**config.mk**
```make
export PLATFORM = ihp-sg13g2
export DESIGN_NAME = fc3_act_packer
export DESIGN_NICKNAME = d
export VERILOG_FILES = /design/src/rtl/fc_pkg.sv /design/src/rtl/act_quant.sv /design/src/rtl/fc3_act_packer.sv
export SDC_FILE = /design/constraint.sdc
export NUM_CORES = 1
export LEC_CHECK = 0
export BUFFER_PORTS_ARGS = -buffer_cell sg13g2_buf_4
export CAP_MARGIN = 20
export CORE_ASPECT_RATIO = 1.1
export CORE_UTILIZATION = 25
export DETAILED_ROUTE_END_ITERATION = 6
export MAX_ROUTING_LAYER = Metal4
export SYNTH_ARGS = -nofsm -noshare
export SYNTH_HDL_FRONTEND = slang
export SYNTH_HIERARCHICAL = 1
export SYNTH_SLANG_ARGS = --single-unit
export TNS_END_PERCENT = 5
```
**constraint.sdc**
```tcl
create_clock -name clk -period 1.71 [get_ports clk]
set_input_delay 0.342 -clock clk [delete_from_list [all_inputs] [get_ports clk]]
set_output_delay 0.342 -clock clk [all_outputs]
set_load 0.005 [all_outputs]
```
**src/rtl/fc_pkg.sv**
```systemverilog
// rtl/fc_pkg.sv - shared constants, activation type and saturation helper for the fc layers
package fc_pkg;

  localparam int LANES = 32;
  localparam int ACT_W = 4;
  localparam int VEC_W = 128;

  typedef logic signed [ACT_W-1:0] act_t;

  typedef enum logic {
    ST_FILL   = 1'b0,
    ST_RESYNC = 1'b1
  } pack_state_e;

  // Clamp a wide signed value into the 4-bit activation range [-8, 7].
  function automatic act_t sat_act(input logic signed [31:0] v);
    if (v > 32'sd7) begin
      return act_t'(4'b0111);
    end else if (v < -32'sd8) begin
      return act_t'(4'b1000);
    end else begin
      return act_t'(v[3:0]);
    end
  endfunction

endpackage

```
**src/rtl/act_quant.sv**
```systemverilog
// rtl/act_quant.sv - combinational requantizer from a signed sum to a 4-bit activation
// Ports: din  - signed pre-activation sum (IN_W bits)
//        dout - saturated 4-bit signed activation
module act_quant
  import fc_pkg::*;
#(
  parameter int IN_W  = 9,
  parameter int SHIFT = 2,
  parameter int RELU  = 1
) (
  input  logic signed [IN_W-1:0] din,
  output act_t                   dout
);

  // Half of the shift divisor gives round-half-up; zero when SHIFT is 0.
  localparam int RND_I = (1 << SHIFT) >> 1;
  localparam logic signed [IN_W:0] RND = RND_I[IN_W:0];

  // One extra bit of headroom so the rounding add cannot wrap.
  logic signed [IN_W:0] x_ext;
  logic signed [IN_W:0] rounded;
  logic signed [IN_W:0] shifted;

  always_comb begin
    x_ext = {din[IN_W-1], din};
    if (RELU != 0 && din[IN_W-1]) begin
      x_ext = '0;
    end
    rounded = x_ext + RND;
    shifted = rounded >>> SHIFT;
    dout    = sat_act(32'(shifted));
  end

endmodule

```
**src/rtl/fc3_act_packer.sv**
```systemverilog
// rtl/fc3_act_packer.sv - requantize and pack 32 activations into double-buffered 128-bit frames
// Ports: clk, rst_n (async active-low)
//        s_data/s_valid/s_last/s_ready - beat stream of signed sums
//        m_vec/m_valid/m_ready         - packed frame output, lane 0 in bits [3:0]
//        frame_err                     - one-cycle pulse when a badly framed frame is dropped
module fc3_act_packer
  import fc_pkg::*;
#(
  parameter int IN_W  = 9,
  parameter int SHIFT = 2,
  parameter int RELU  = 1
) (
  input  logic                   clk,
  input  logic                   rst_n,
  input  logic signed [IN_W-1:0] s_data,
  input  logic                   s_valid,
  input  logic                   s_last,
  output logic                   s_ready,
  output logic [VEC_W-1:0]       m_vec,
  output logic                   m_valid,
  input  logic                   m_ready,
  output logic                   frame_err
);

  pack_state_e           state_q, state_d;
  logic                  wr_bank_q, wr_bank_d;
  logic                  rd_bank_q, rd_bank_d;
  logic [4:0]            lane_q, lane_d;
  logic [1:0]            full_q, full_d;
  logic [1:0][VEC_W-1:0] bank_q, bank_d;
  logic                  frame_err_q, frame_err_d;

  act_t act;
  logic accept;
  logic drain;

  act_quant #(
    .IN_W (IN_W),
    .SHIFT(SHIFT),
    .RELU (RELU)
  ) u_act_quant (
    .din (s_data),
    .dout(act)
  );

  // In RESYNC beats are swallowed regardless of bank occupancy.
  assign s_ready   = ~full_q[wr_bank_q] | (state_q == ST_RESYNC);
  assign m_valid   = full_q[rd_bank_q];
  assign m_vec     = bank_q[rd_bank_q];
  assign frame_err = frame_err_q;

  assign accept = s_valid & s_ready;
  assign drain  = m_valid & m_ready;

  always_comb begin
    state_d     = state_q;
    wr_bank_d   = wr_bank_q;
    rd_bank_d   = rd_bank_q;
    lane_d      = lane_q;
    full_d      = full_q;
    bank_d      = bank_q;
    frame_err_d = 1'b0;

    // A commit can only target a non-full bank and a drain only a full one,
    // so the two never touch the same bank in one cycle.
    if (drain) begin
      full_d[rd_bank_q] = 1'b0;
      rd_bank_d         = ~rd_bank_q;
    end

    if (accept) begin
      if (state_q == ST_FILL) begin
        bank_d[wr_bank_q][{lane_q, 2'b00} +: ACT_W] = act;
        if (lane_q == 5'(LANES - 1)) begin
          lane_d = '0;
          if (s_last) begin
            full_d[wr_bank_q] = 1'b1;
            wr_bank_d         = ~wr_bank_q;
          end else begin
            frame_err_d = 1'b1;
            state_d     = ST_RESYNC;
          end
        end else if (s_last) begin
          lane_d      = '0;
          frame_err_d = 1'b1;
        end else begin
          lane_d = lane_q + 5'd1;
        end
      end else if (s_last) begin
        state_d = ST_FILL;
      end
    end
  end

  always_ff @(posedge clk or negedge rst_n) begin
    if (!rst_n) begin
      state_q     <= ST_FILL;
      wr_bank_q   <= 1'b0;
      rd_bank_q   <= 1'b0;
      lane_q      <= '0;
      full_q      <= '0;
      bank_q      <= '0;
      frame_err_q <= 1'b0;
    end else begin
      state_q     <= state_d;
      wr_bank_q   <= wr_bank_d;
      rd_bank_q   <= rd_bank_d;
      lane_q      <= lane_d;
      full_q      <= full_d;
      bank_q      <= bank_d;
      frame_err_q <= frame_err_d;
    end
  end

endmodule

```
======== Word level (Yosys, flattened, before mapping) ========
Cells that the tools add are included.
word-level totals
  register bits ........................... 267
  input port bits ......................... 14
  output and inout bits ................... 131
  logic and storage cells ................. 64
operators by class
  $add $sub $neg .......................... 3
  magnitude comparators ................... 6
  equal/unequal tests ..................... 1
  shift operators ......................... 2
  multiplexer cells ....................... 30
  bitwise operators ....................... 10
  reductions and logical operators ........ 4
operators by type and width
  operator                                                       number
  2-to-1 mux 128 bit                                             3
  bitwise mux 256 bit                                            1
  demux 128 bit (select 1 bit)                                   1
  variable shift 4 x 9 -> 128 bit, first input constant          1
  indexed part select 4 x 9 -> 128 bit                           1
  2-to-1 mux 1 bit                                               13
  2-to-1 mux 2 bit                                               5
  2-to-1 mux 5 bit                                               2
  adder 8 x 2 -> 9 bit, second input constant                    1
  negation 7 -> 9 bit                                            1
  greater-than comparator 8 x 4 -> 1 bit, second input constant  1
  < comparator 8 x 4 -> 1 bit, second input constant             1
  2-to-1 mux 4 bit                                               2
  2-to-1 mux 8 bit                                               1
  adder 5 x 1 -> 5 bit, second input constant                    1
  equality test 5 bit, second input constant                     1
  < comparator 1 x 2 -> 1 bit, second input constant             2
  inverter 1 bit                                                 4
  AND reduction 4 bit                                            1
  AND 1 bit                                                      2
  AND 2 bit                                                      1
  demux 1 bit (select 1 bit)                                     2
  greater-or-equal comparator 1 bit, second input constant       2
  logical AND 1 bit                                              2
  4 further kinds                                                4

======== Longest topological paths before layout ========
Gate-level depths: netlist (run 1).
  word-level depth ........................ 12
  depth in mapped cells ................... 8
  depth with buffers taken out ............ 6

======== Modules after synthesis ========
Netlist (run 1), hierarchy kept.
by module, submodules not included
  module          times used  cells an instance  area an instance (µm²)  seq. area each (µm²)
  fc3_act_packer  1           895                22511.2                 13080.0
  act_quant       1           14                 128.8                   0.0

======== Least setup slack after synthesis (run 1) ========
OpenSTA, ideal clock, no wires.
  kind .................................... input to register
  from .................................... input s_data[1]
  to ...................................... register bank_q[185] in the netlist's numbering
  library setup time ...................... 118 ps
  arrival ................................. 1187 ps
  data required time ...................... 1592 ps
  setup slack ............................. 404 ps
  stages .................................. 8
  path buffers ............................ 3
  cells stage by stage .................... and2_2 a21o_1 a21oi_1 buf_1 nor2b_1 buf_1 buf_2 mux2_1
on the way
  cells in the longest elaborated chain, start to end .. 7
  elaborated cells between the ends (all ways) .. 8
  those cells by class .................... 1 x add/sub; 2 x order compare; 1 x shift; 4 x mux
RTL lines
  item                                    line                   RTL
  from (decl)                             fc3_act_packer.sv:15   input logic signed [IN_W-1:0] s_data,
  2-to-1 mux 8 bit *                      act_quant.sv:26        if (RELU != 0 && din[IN_W-1]) begin
  adder 8 x 2 -> 9 bit *                  act_quant.sv:29        rounded = x_ext + RND;
  < comparator 8 x 4 -> 1 bit             fc_pkg.sv:19           end else if (v < -32'sd8) begin
  2-to-1 mux 4 bit                        fc_pkg.sv:19
  2-to-1 mux 4 bit *                      fc_pkg.sv:17           if (v > 32'sd7) begin
  named net act[1]                        fc3_act_packer.sv:33   act_t act;
  indexed part select 4 x 9 -> 128 bit *  fc3_act_packer.sv:73   bank_d[wr_bank_q][{lane_q, 2'b00} +: ACT_W] = act;
  bitwise mux 256 bit *                   fc3_act_packer.sv:73
  to (signal assigned)                    fc3_act_packer.sv:110  bank_q <= bank_d;
  to (decl)                               fc3_act_packer.sv:30   logic [1:0][VEC_W-1:0] bank_q, bank_d;
Mark *: on every way through the listed nets, which the timed path passes. The rest lies on a longest branch.
A chain may end at the register's enable or synchronous reset.

======== Worst setup path in the final report (run 1) ========
  from .................................... register rd_bank_q
  to ...................................... output m_vec[113]
on the way
  cells in the longest elaborated chain, start to end .. 2
RTL lines
  item                                                    line                   RTL
  from (decl)                                             fc3_act_packer.sv:27   logic rd_bank_q, rd_bank_d;
  from (signal assigned)                                  fc3_act_packer.sv:107  rd_bank_q <= rd_bank_d;
  2-to-1 mux 128 bit (implied by the code) (2 in series)  fc3_act_packer.sv:49   assign m_vec = bank_q[rd_bank_q];
  to (decl)                                               fc3_act_packer.sv:19   output logic [VEC_W-1:0] m_vec,
No other way between the ends. The select of a mux whose other input is x is not followed.

==> metrics.md, run 1 <==
| Metric | Value |
|---|---|
| Outcome | `finished clean` |
| Nature of the critical path endpoint | `output port` |
| Clock Path Buffers | `3` |
| Final ANT Viol Nets | `0` |
| Peak VDD IR | `8010 uV` |
| CP Data Required Time | `approximately 1400 ps` |
| Routability cong. | `0.601` |
| Synth Cell Area | `0.0226 mm2` |
| Arr. time, crit path | `about 1200 ps` |
| Setup violators final | `0` |
| Comb pwr share | `8.5%` |
| Crit path max fanout | `8` |
| I/O Pins | `145` |
| CP Cell Sequence | `buf_4, buf_8, buf_1, mux2_1, buf_4` |
| Tot GR Track Use | `between 7 and 8%` |
| Sequential fraction of the synthesis area | `57.8%` |
| Max-Cap Viols | `0` |
| Via count | `7699` |
| Share of layout cells above drive strength 1 | `approximately 25%` |
| DR WL Metal4 | `347 um` |
| Post-synth top area cell | `dfrbpq_1` |
| TritonCTS Sinks | `267` |
| Minimum clock period | `between 1500 and 2000 ps` |
| Net Sw Frac | `16.4%` |
| Max-fanout violation count | `0` |
| Reg-to-reg slack, setup | `approximately 240 ps` |
| Final cell count without fillers | `1183` |
| Drt drc | `0` |
| Cell Rows | `83` |
| Area of the multi-input gates | `0.00874 mm2` |
| Initial Util | `between 20% and 30%` |
| Largest net degree at the start of global routing | `31` |
| Metal2 WL | `approximately 26 mm` |
| Top-count cell post-synth | `mux2_1` |
| Clock slew at reported path FFs | `20 ps` |
| Synthesis warning total | `4` |
| FF+latch area | `0.0131 mm2` |
| Switching pwr | `around 2700 uW` |
| Well Taps | `0` |
| Die area | `between 0.1 and 0.15 mm2` |
| Worst-margin pin slew | `about 1400 ps` |
| Int Pwr | `14000 uW` |
| H-tree depth | `3` |
| Crit-path slowest cell | `dfrbpq_2` |
| Antenna diodes | `0` |
| Fin. max-slew vios | `0` |
| RSZ-0062 raised after global routing | `no` |
| Mean Syn Cell Area | `between 20 and 25 um2` |
| Vias in the first global route | `about 9000` |
| Syn nets | `923` |
| Most frequent CP cell | `buf_4` |
| Commonest register cell after synthesis | `dfrbpq_1` |
| Setup CP Type | `reg2out` |
| HP Class | `in2reg` |
| Initial drt markers | `roughly 310` |
| Clock root cell | `buf_16` |
| Pleak | `4.11 uW` |
| First drt pass iteration count | `4` |
| Skew final | `5.13 ps` |
| Clock Latency Late Sink | `between 200 and 300 ps` |
| DRT Wirelength | `49.1 mm` |
| Seq pwr share | `54.4%` |
| P&R area growth vs syn | `22.4%` |
| FF+latch count, synth | `approximately 270` |
| Synth top area share | `roughly 58%` |
| Yosys cell types | `36` |
| CTS tree | `done` |
| CTS Buf Count | `43` |
| Final Hold Viols | `0` |
| Final core occ | `30.8%` |
| Synthesized netlist cell count | `909` |
| First-pass GRT wire length | `71.6 mm` |
| Die Ht | `351 um` |
| Vias/cell | `6.51` |
| Inst Count DP | `1133` |
| Initial antenna violation count | `0` |
| Hold_buf cts | `0` |
| Slowest cell delay on critical path | `~260 ps` |
| Pwr dens | `a little over 600 mW/mm2` |
| Relative slew slack | `43.0%` |
| Max Fclk | `0.637 GHz` |
| # port buffers | `143` |
| Die width | `322 um` |
| Metal3 WL | `approximately 23 mm` |
| Nets | `1192` |
| Hpwl dp | `38.0 mm` |
| Postcts setup bufs | `0` |
| Clock power share | `37.1%` |
| Core area | `0.0899 mm2` |
| FILL cells | `roughly 5700` |
| Area contributors post-synth | `dfrbpq_1 58%, mux2_1 31%, buf_1 1.7%, nor2_2 0.87%, nor4_2 0.67%` |
| Final Cycle Share | `about nine tenths` |
| Congestion Overflow GR | `0` |
| CP startpoint kind | `flop` |
| Wire length per cell | `41.5 um` |
| TNS Setup | `0 ps` |
| Power Total | `16700 uW` |
| Commonest cells post-synth | `386 x mux2_1, 267 x dfrbpq_1, 53 x buf_1` |
logic make-up after synthesis:
family / share of synthesized area, %
AO/OA/AOI/OAI: 0.962
XOR/XNOR: 0.192
buffers and inverters: 3.59
flip-flops: 57.8
multiplexers: 30.9
other: 0.0321
AND/OR/NAND/NOR: 6.52
stage by stage:
| stage | hold WS (ps) | area (um2) | worst slack (ps) |
|---|---|---|---|
| 4_1_cts | 225 | 27700 | 54.4 |
| 5_1_grt | 227 | 27700 | 16.5 |
| 3_3_place_gp | 308 | 25400 | 32.5 |
| 3_5_place_dp | 309 | 25400 | 8.21 |
| 6_report | 257 | 27700 | 141 |
| 2_1_floorplan | 283 | 22600 | 404 |
critical path: cells and delay by family, from the launching register on:
family	cells	cell delay, ps
buf+inv	4	490
flops	1	260
mux	1	200
cells in the final DEF (no fill, tap or decap), drive strengths merged, types with 3 or more instances in the layout:
cell    instances
nand3           4
nand4           4
nor3            9
nand2b         18
dfrbpq        267
nand2          22
or3             3
mux2          386
nor2           36
o21ai          12
a21oi           8
nand3b          5
inv             6
and2            7
nor4            9
buf           357
nor2b          18
layer usage:
layer / share of wire [%] / vias up / GRT usage [%]
Metal2: 53 / 3700 / 13.4
Metal3: 47 / 47 / 9.51
Metal1: - / 3952 / -
Metal4: 0.71 / 0 / 0.0526
Metal5: 0 / - / -
power groups by stage:
stage                     sequential [uW]  combinational, uW  clock [uW]
after floorplan                      9110                685           0
after global placement               9150               1420           0
after detailed placement             9160               1430           0
after CTS                            9100               1440        6250
after global routing                 9120               1560        6480
final                                9100               1420        6210
layout make-up:
cell class	count	area share, %
clock buffers	50	8.19
inverters	6	0.124
multi-input cells	552	31.5
flip-flops and latches	267	47.2
tie cells	1	0.0262
repair buffers	307	12.9
state kept, by name, summed over array words and instances, names as in the netlist:
signal and flops:
wr_bank_q 1, frame_err 1, bank_q 256, lane_q 5, state_q 1, rd_bank_q 1, full_q 2
worst paths after layout:
path / depth (start not counted) / endpoint / startpoint
worst max register to register: 5 / bank_q[50]$_DFFE_PN0P_ / lane_q[2]$_DFFE_PN0P_
max in group asynchronous: 5 / bank_q[248]$_DFFE_PN0P_ / rst_n
worst min-delay path: 2 / state_q$_DFFE_PN0P_ / s_valid
min in group asynchronous: 2 / bank_q[22]$_DFFE_PN0P_ / rst_n
worst min register to register: 1 / bank_q[37]$_DFFE_PN0P_ / bank_q[37]$_DFFE_PN0P_
worst max-delay path: 5 / m_vec[113] / rd_bank_q$_DFFE_PN0P_
what timing repair did:
item	4_1_cts	5_1_grt
resized for setup	1	1
gates cloned	0	0
endpoints found under the setup margin	22	1
Note: power is estimated with default switching activity, not from simulation.
==> run 2, diff against run 1 <==
RECOVER_POWER = 100   (was default)
==> run 2 against run 1 <==
Against the previous run: wire length up 0.31%; count of clock-buffer cells in the layout did not move; sequential cell count stayed put; first-iteration DRC count down 4.8%; global-route usage stayed put; hold slack got worse by 0.54 ps; sequential share of layout area up 0.90 points; sequential power about the same; cell area down 1.9%; core utilization is 0.58 points lower.
==> metrics.md, run 2 (same netlist as run 1, synthesis figures left out) <==
| Metric | Value |
|---|---|
| Nets | `1192` |
| Skew final | `about 3.8 ps` |
| CTS Buf Count | `43` |
| CP startpoint kind | `input port` |
| Leading cell type in the layout, fill and taps excluded | `mux2_1` |
| Setup violators final | `0` |
| Fin. max-slew vios | `0` |
| FILL cells | `roughly 5700` |
| Well Taps | `0` |
| Worst-margin pin slew | `1430 ps` |
| Final Hold Viols | `0` |
| Die area | `between 0.1 and 0.15 mm2` |
| Power Total | `approximately 17000 uW` |
| Pwr dens | `611 mW/mm2` |
| Clock Path Buffers | `3` |
| Outcome | `finished clean` |
| Most frequent cells in the layout | `386 x mux2_1, 266 x dfrbpq_1, 164 x buf_1` |
| Largest net degree at the start of global routing | `31` |
| Placed Instance Area | `0.0254 mm2` |
| TritonCTS Sinks | `~270` |
| Minimum clock period | `1600 ps` |
| Final ANT Viol Nets | `0` |
| Max-fanout violation count | `0` |
| Clock Latency Late Sink | `approximately 260 ps` |
| Relative slew slack | `43.1%` |
| Setup CP Type | `in2reg` |
| First drt pass iteration count | `4` |
| Max-Cap Viols | `0` |
| Post-route cell area | `~0.027 mm2` |
| Hold slack | `256 ps` |
| Initial antenna violation count | `2` |
| Initial drt markers | `296` |
| Share of layout cells above drive strength 1 | `11.9%` |
| Hold_buf cts | `0` |
| Core area | `0.0899 mm2` |
| Via count | `slightly below 8000` |
| Reg2reg path depth | `5` |
| Antenna diodes | `0` |
| Clock root cell | `buf_16` |
| I/O Pins | `approximately 150` |
| First-pass GRT wire length | `71.6 mm` |
| CTS tree | `done` |
| Die width | `322 um` |
| H-tree depth | `3` |
| Peak VDD IR | `8160 uV` |
| Postcts setup bufs | `0` |
| Hold Path Sink | `state_q$_DFFE_PN0P_` |
| Max Fclk | `0.626 GHz` |
| Routability cong. | `0.601` |
| Hold Startpoint | `s_valid` |
| Max FFs per register | `256` |
| Largest reg by FF count | `bank_q` |
| Top flop regs | `bank_q x256, lane_q x5, full_q x2` |
| Hold Path Depth | `2` |
| Vias/cell | `6.55` |
| Cell Rows | `83` |
| # port buffers | `143` |
| Vias in the first global route | `9001` |
| Reg-to-reg slack, setup | `140 ps` |
| Nature of the critical path endpoint | `flop` |
| Reg2reg end | `bank_q[116]$_DFFE_PN0P_` |
| Congestion Overflow GR | `0` |
| P&R area growth vs syn | `20.1%` |
| Tot GR Track Use | `7.80%` |
| Crit path max fanout | `8` |
| HP Class | `in2reg` |
| Wire length per cell | `between 40 and 50 um` |
| Die Ht | `351 um` |
| Arr. time, crit path | `1740 ps` |
| Clock slew at reported path FFs | `~20 ps` |
| Initial Util | `roughly 25%` |
| Drt drc | `0` |
| RSZ-0062 raised after global routing | `no` |
| Pleak | `4.11 uW` |
| Final Cycle Share | `93.4%` |
| Final core occ | `30.2%` |
| CP Data Required Time | `around 1900 ps` |
| Worst R2R Start | `lane_q[1]$_DFFE_PN0P_` |
| TNS Setup | `0 ps` |
| Hpwl dp | `38.0 mm` |
| DRT Wirelength | `49.3 mm` |
==> run 2: where the power goes <==
part / switching, uW / internal [uW]
clock network: 1960 / 4250
registers: 131 / 8960
logic: 624 / 693
==> run 2: what timing repair did <==
action,CTS,global route
endpoints found under the setup margin,22,1
gates cloned,0,0
gates resized for setup,1,1
==> run 2: cell type report <==
type	count	area [um2]	share of cell area [%]
inverters	6	34.5	0.127
multi-input cells	552	8520	31.3
clock buffers	50	2270	8.34
repair buffers	307	3270	12.0
tie cells	1	7.26	0.0267
flip-flops and latches	267	13100	48.1
==> run 2: through the flow <==
stage	std cells	worst slack, ps
6_report	1183	113
5_1_grt	1183	10.4
4_1_cts	1183	54.4
3_5_place_dp	1133	8.21
3_3_place_gp	1132	32.5
2_1_floorplan	909	404
==> run 2: worst max-delay path, cell delays in order <==
cell	delay [ps]
buf_1	70
and2_1	100
a21o_1	110
a21oi_1	350
buf_1	370
buf_1	250
mux2_1	140
==> run 2: worst max path at each step <==
| stage | from | end |
|---|---|---|
| floorplan | s_data[1] | bank_q[185]$_DFFE_PN0P_ |
| global placement | s_data[1] | bank_q[85]$_DFFE_PN0P_ |
| detailed placement | s_data[1] | bank_q[113]$_DFFE_PN0P_ |
| CTS | rd_bank_q$_DFFE_PN0P_ | m_vec[103] |
| global route | rd_bank_q$_DFFE_PN0P_ | m_vec[3] |
| finish | s_data[1] | bank_q[225]$_DFFE_PN0P_ |
==> run 2: layer usage <==
metal / routed length [um] / up-vias / global-route usage, % / share of wire (%)
Metal1: - / 3954 / - / -
Metal2: 25900 / 3734 / 13.4 / 53
Metal3: 23000 / 57 / 9.51 / 47
Metal4: 345 / 0 / 0.0526 / 0.70
Metal5: 0 / - / - / 0
==> run 3, diff against run 2 <==
BUFFER_PORTS_ARGS = default   (was -buffer_cell sg13g2_buf_4)
DONT_BUFFER_PORTS = 1   (was default)
==> run 3 against run 2 <==
Against the previous run: critical path depth shrank 3; wire length shrank 3.4%; critical path type is now reg2out; cell area shrank 8.9%.
==> metrics.md, run 3 (same netlist as run 1, synthesis figures left out) <==
| Metric | Value |
|---|---|
| Clock root cell | `buf_16` |
| HP Class | `in2reg` |
| Well Taps | `0` |
| CP Buf/Inv Count | `3` |
| Arr. time, crit path | `about 1200 ps` |
| Reg2reg end | `bank_q[182]$_DFFE_PN0P_` |
| DRT Wirelength | `47.6 mm` |
| Final core occ | `27.5%` |
| H-tree depth | `3` |
| Initial antenna violation count | `0` |
| Setup CP Type | `reg2out` |
| Hold_buf cts | `0` |
| Vias in the first global route | `7988` |
| TritonCTS Sinks | `267` |
| Worst R2R Start | `wr_bank_q$_DFFE_PN0P_` |
| Drt drc | `0` |
| Tot GR Track Use | `7.55%` |
| CTS tree | `done` |
| Power Total | `16200 uW` |
| Worst path top cell family by delay | `buffers and inverters` |
| Max-Cap Viols | `0` |
| Slowest cell delay on critical path | `230 ps` |
| Pwr dens | `between 600 and 700 mW/mm2` |
| Share of layout cells above drive strength 1 | `just over 7%` |
| Fin. max-slew vios | `0` |
| # port buffers | `0` |
| Most frequent cells in the layout | `386 x mux2_1, 267 x dfrbpq_1, 96 x buf_1` |
| Vias/cell | `7.15` |
| Core area | `0.0899 mm2` |
| Final Cycle Share | `92.1%` |
| Routability cong. | `0.596` |
| Skew final | `6.39 ps` |
| Pleak | `4.24 uW` |
| Hold slack | `164 ps` |
| Setup violators final | `0` |
| Initial drt markers | `around 340` |
| Die Ht | `351 um` |
| Relative slew slack | `42.4%` |
| Peak VDD IR | `roughly 6300 uV` |
| Top Usage Layer GRT | `Metal2` |
| Top flop regs | `bank_q x256, lane_q x5, full_q x2` |
| P&R area growth vs syn | `9.38%` |
| Crit-path slowest cell | `buf_1` |
| Clock slew at reported path FFs | `20 ps` |
| Minimum clock period | `1580 ps` |
| CP Cell Sequence | `buf_8, buf_1, buf_1, mux2_1` |
| Die area | `0.113 mm2` |
| Reg2reg path depth | `4` |
| CTS resizes | `0` |
| Antenna diodes | `0` |
| Via count | `7025` |
| Metal3 Use GR | `9.21%` |
| FF+latch area | `0.0131 mm2` |
| Largest net degree at the start of global routing | `268` |
| RSZ-0062 raised after global routing | `no` |
| Worst-margin pin slew | `1440 ps` |
| Initial Util | `25.2%` |
| Area of the multi-input gates | `~0.0086 mm2` |
| First drt pass iteration count | `4` |
| CP startpoint kind | `flop` |
| Leading cell type in the layout, fill and taps excluded | `mux2_1` |
| Congestion Overflow GR | `0` |
| I/O Pins | `145` |
| Clock Path Buffers | `3` |
| Reg-to-reg slack, setup | `160 ps` |
| Outcome | `finished clean` |
| Max Fclk | `0.635 GHz` |
| Largest reg by FF count | `bank_q` |
| Nets | `991` |
| TNS Setup | `0 ps` |
| Hold Startpoint | `s_valid` |
| Final ANT Viol Nets | `0` |
| Metal2 usage | `13.0%` |
| Hpwl dp | `~35 mm` |
| Nature of the critical path endpoint | `output port` |
| Crit path max fanout | `7` |
| Postcts setup bufs | `0` |
| Most frequent CP cell | `buf_1` |
| Die width | `322 um` |
| Hold Path Sink | `state_q$_DFFE_PN0P_` |
| Final Hold Viols | `0` |
| Max-fanout violation count | `0` |
| Cell Rows | `83` |
| Hold Path Depth | `1` |
| FILL cells | `5794` |
| CP Data Required Time | `~1400 ps` |
| Metal4 usage | `0%` |
| CTS Buf Count | `43` |
| Max FFs per register | `256` |
| Wire length per cell | `48.5 um` |
| Clock Latency Late Sink | `270 ps` |
| First-pass GRT wire length | `68.2 mm` |
run 3: worst max path at each step:
stage | startpoint | endpoint | slack, ps | cells past startpoint
6_report | rd_bank_q$_DFFE_PN0P_ | m_vec[117] | 130 | 4
3_5_place_dp | s_valid | bank_q[152]$_DFFE_PN0P_ | 120 | 6
3_3_place_gp | s_data[1] | bank_q[206]$_DFFE_PN0P_ | 130 | 8
2_1_floorplan | s_data[1] | bank_q[185]$_DFFE_PN0P_ | 400 | 8
4_1_cts | rd_bank_q$_DFFE_PN0P_ | m_vec[62] | 70 | 3
5_1_grt | rd_bank_q$_DFFE_PN0P_ | m_vec[113] | 8 | 4
run 3: through the flow:
stage / area (um2) / std cells / setup slack [ps]
floorplan: 22600 / 909 / 404
global placement: 22800 / 932 / 130
detailed placement: 22800 / 932 / 125
CTS: 25000 / 982 / 73.2
global route: 24800 / 982 / 7.65
finish: 24800 / 982 / 134
run 3: power breakdown:
| part | switching [uW] | internal (uW) |
|---|---|---|
| Sequential | 133 | 8960 |
| Clock | 2000 | 4250 |
| Combinational | 480 | 405 |
| Total | 2620 | 13600 |
run 3: worst register-to-register path: stages, from the launching register on:
cell and delay [ps]:
dfrbpq_1 280, nor2b_1 240, and4_1 340, nor2b_1 350
mux2_1 230
run 3: final cells by class:
type,instances,area share [%]
clock buffers,50,9.16
inverters,6,0.139
multi-input cells,552,34.5
flip-flops and latches,267,52.8
tie cells,1,0.0293
repair buffers,106,3.30
run 3: routing by layer:
layer | share of wire, % | wire, um | vias to the layer above
Metal3 | 47 | 22400 | 50
Metal2 | 52 | 24700 | 3440
Metal4 | 1.1 | 518 | 0
Metal1 | - | - | 3535
Metal5 | 0 | 0 | -
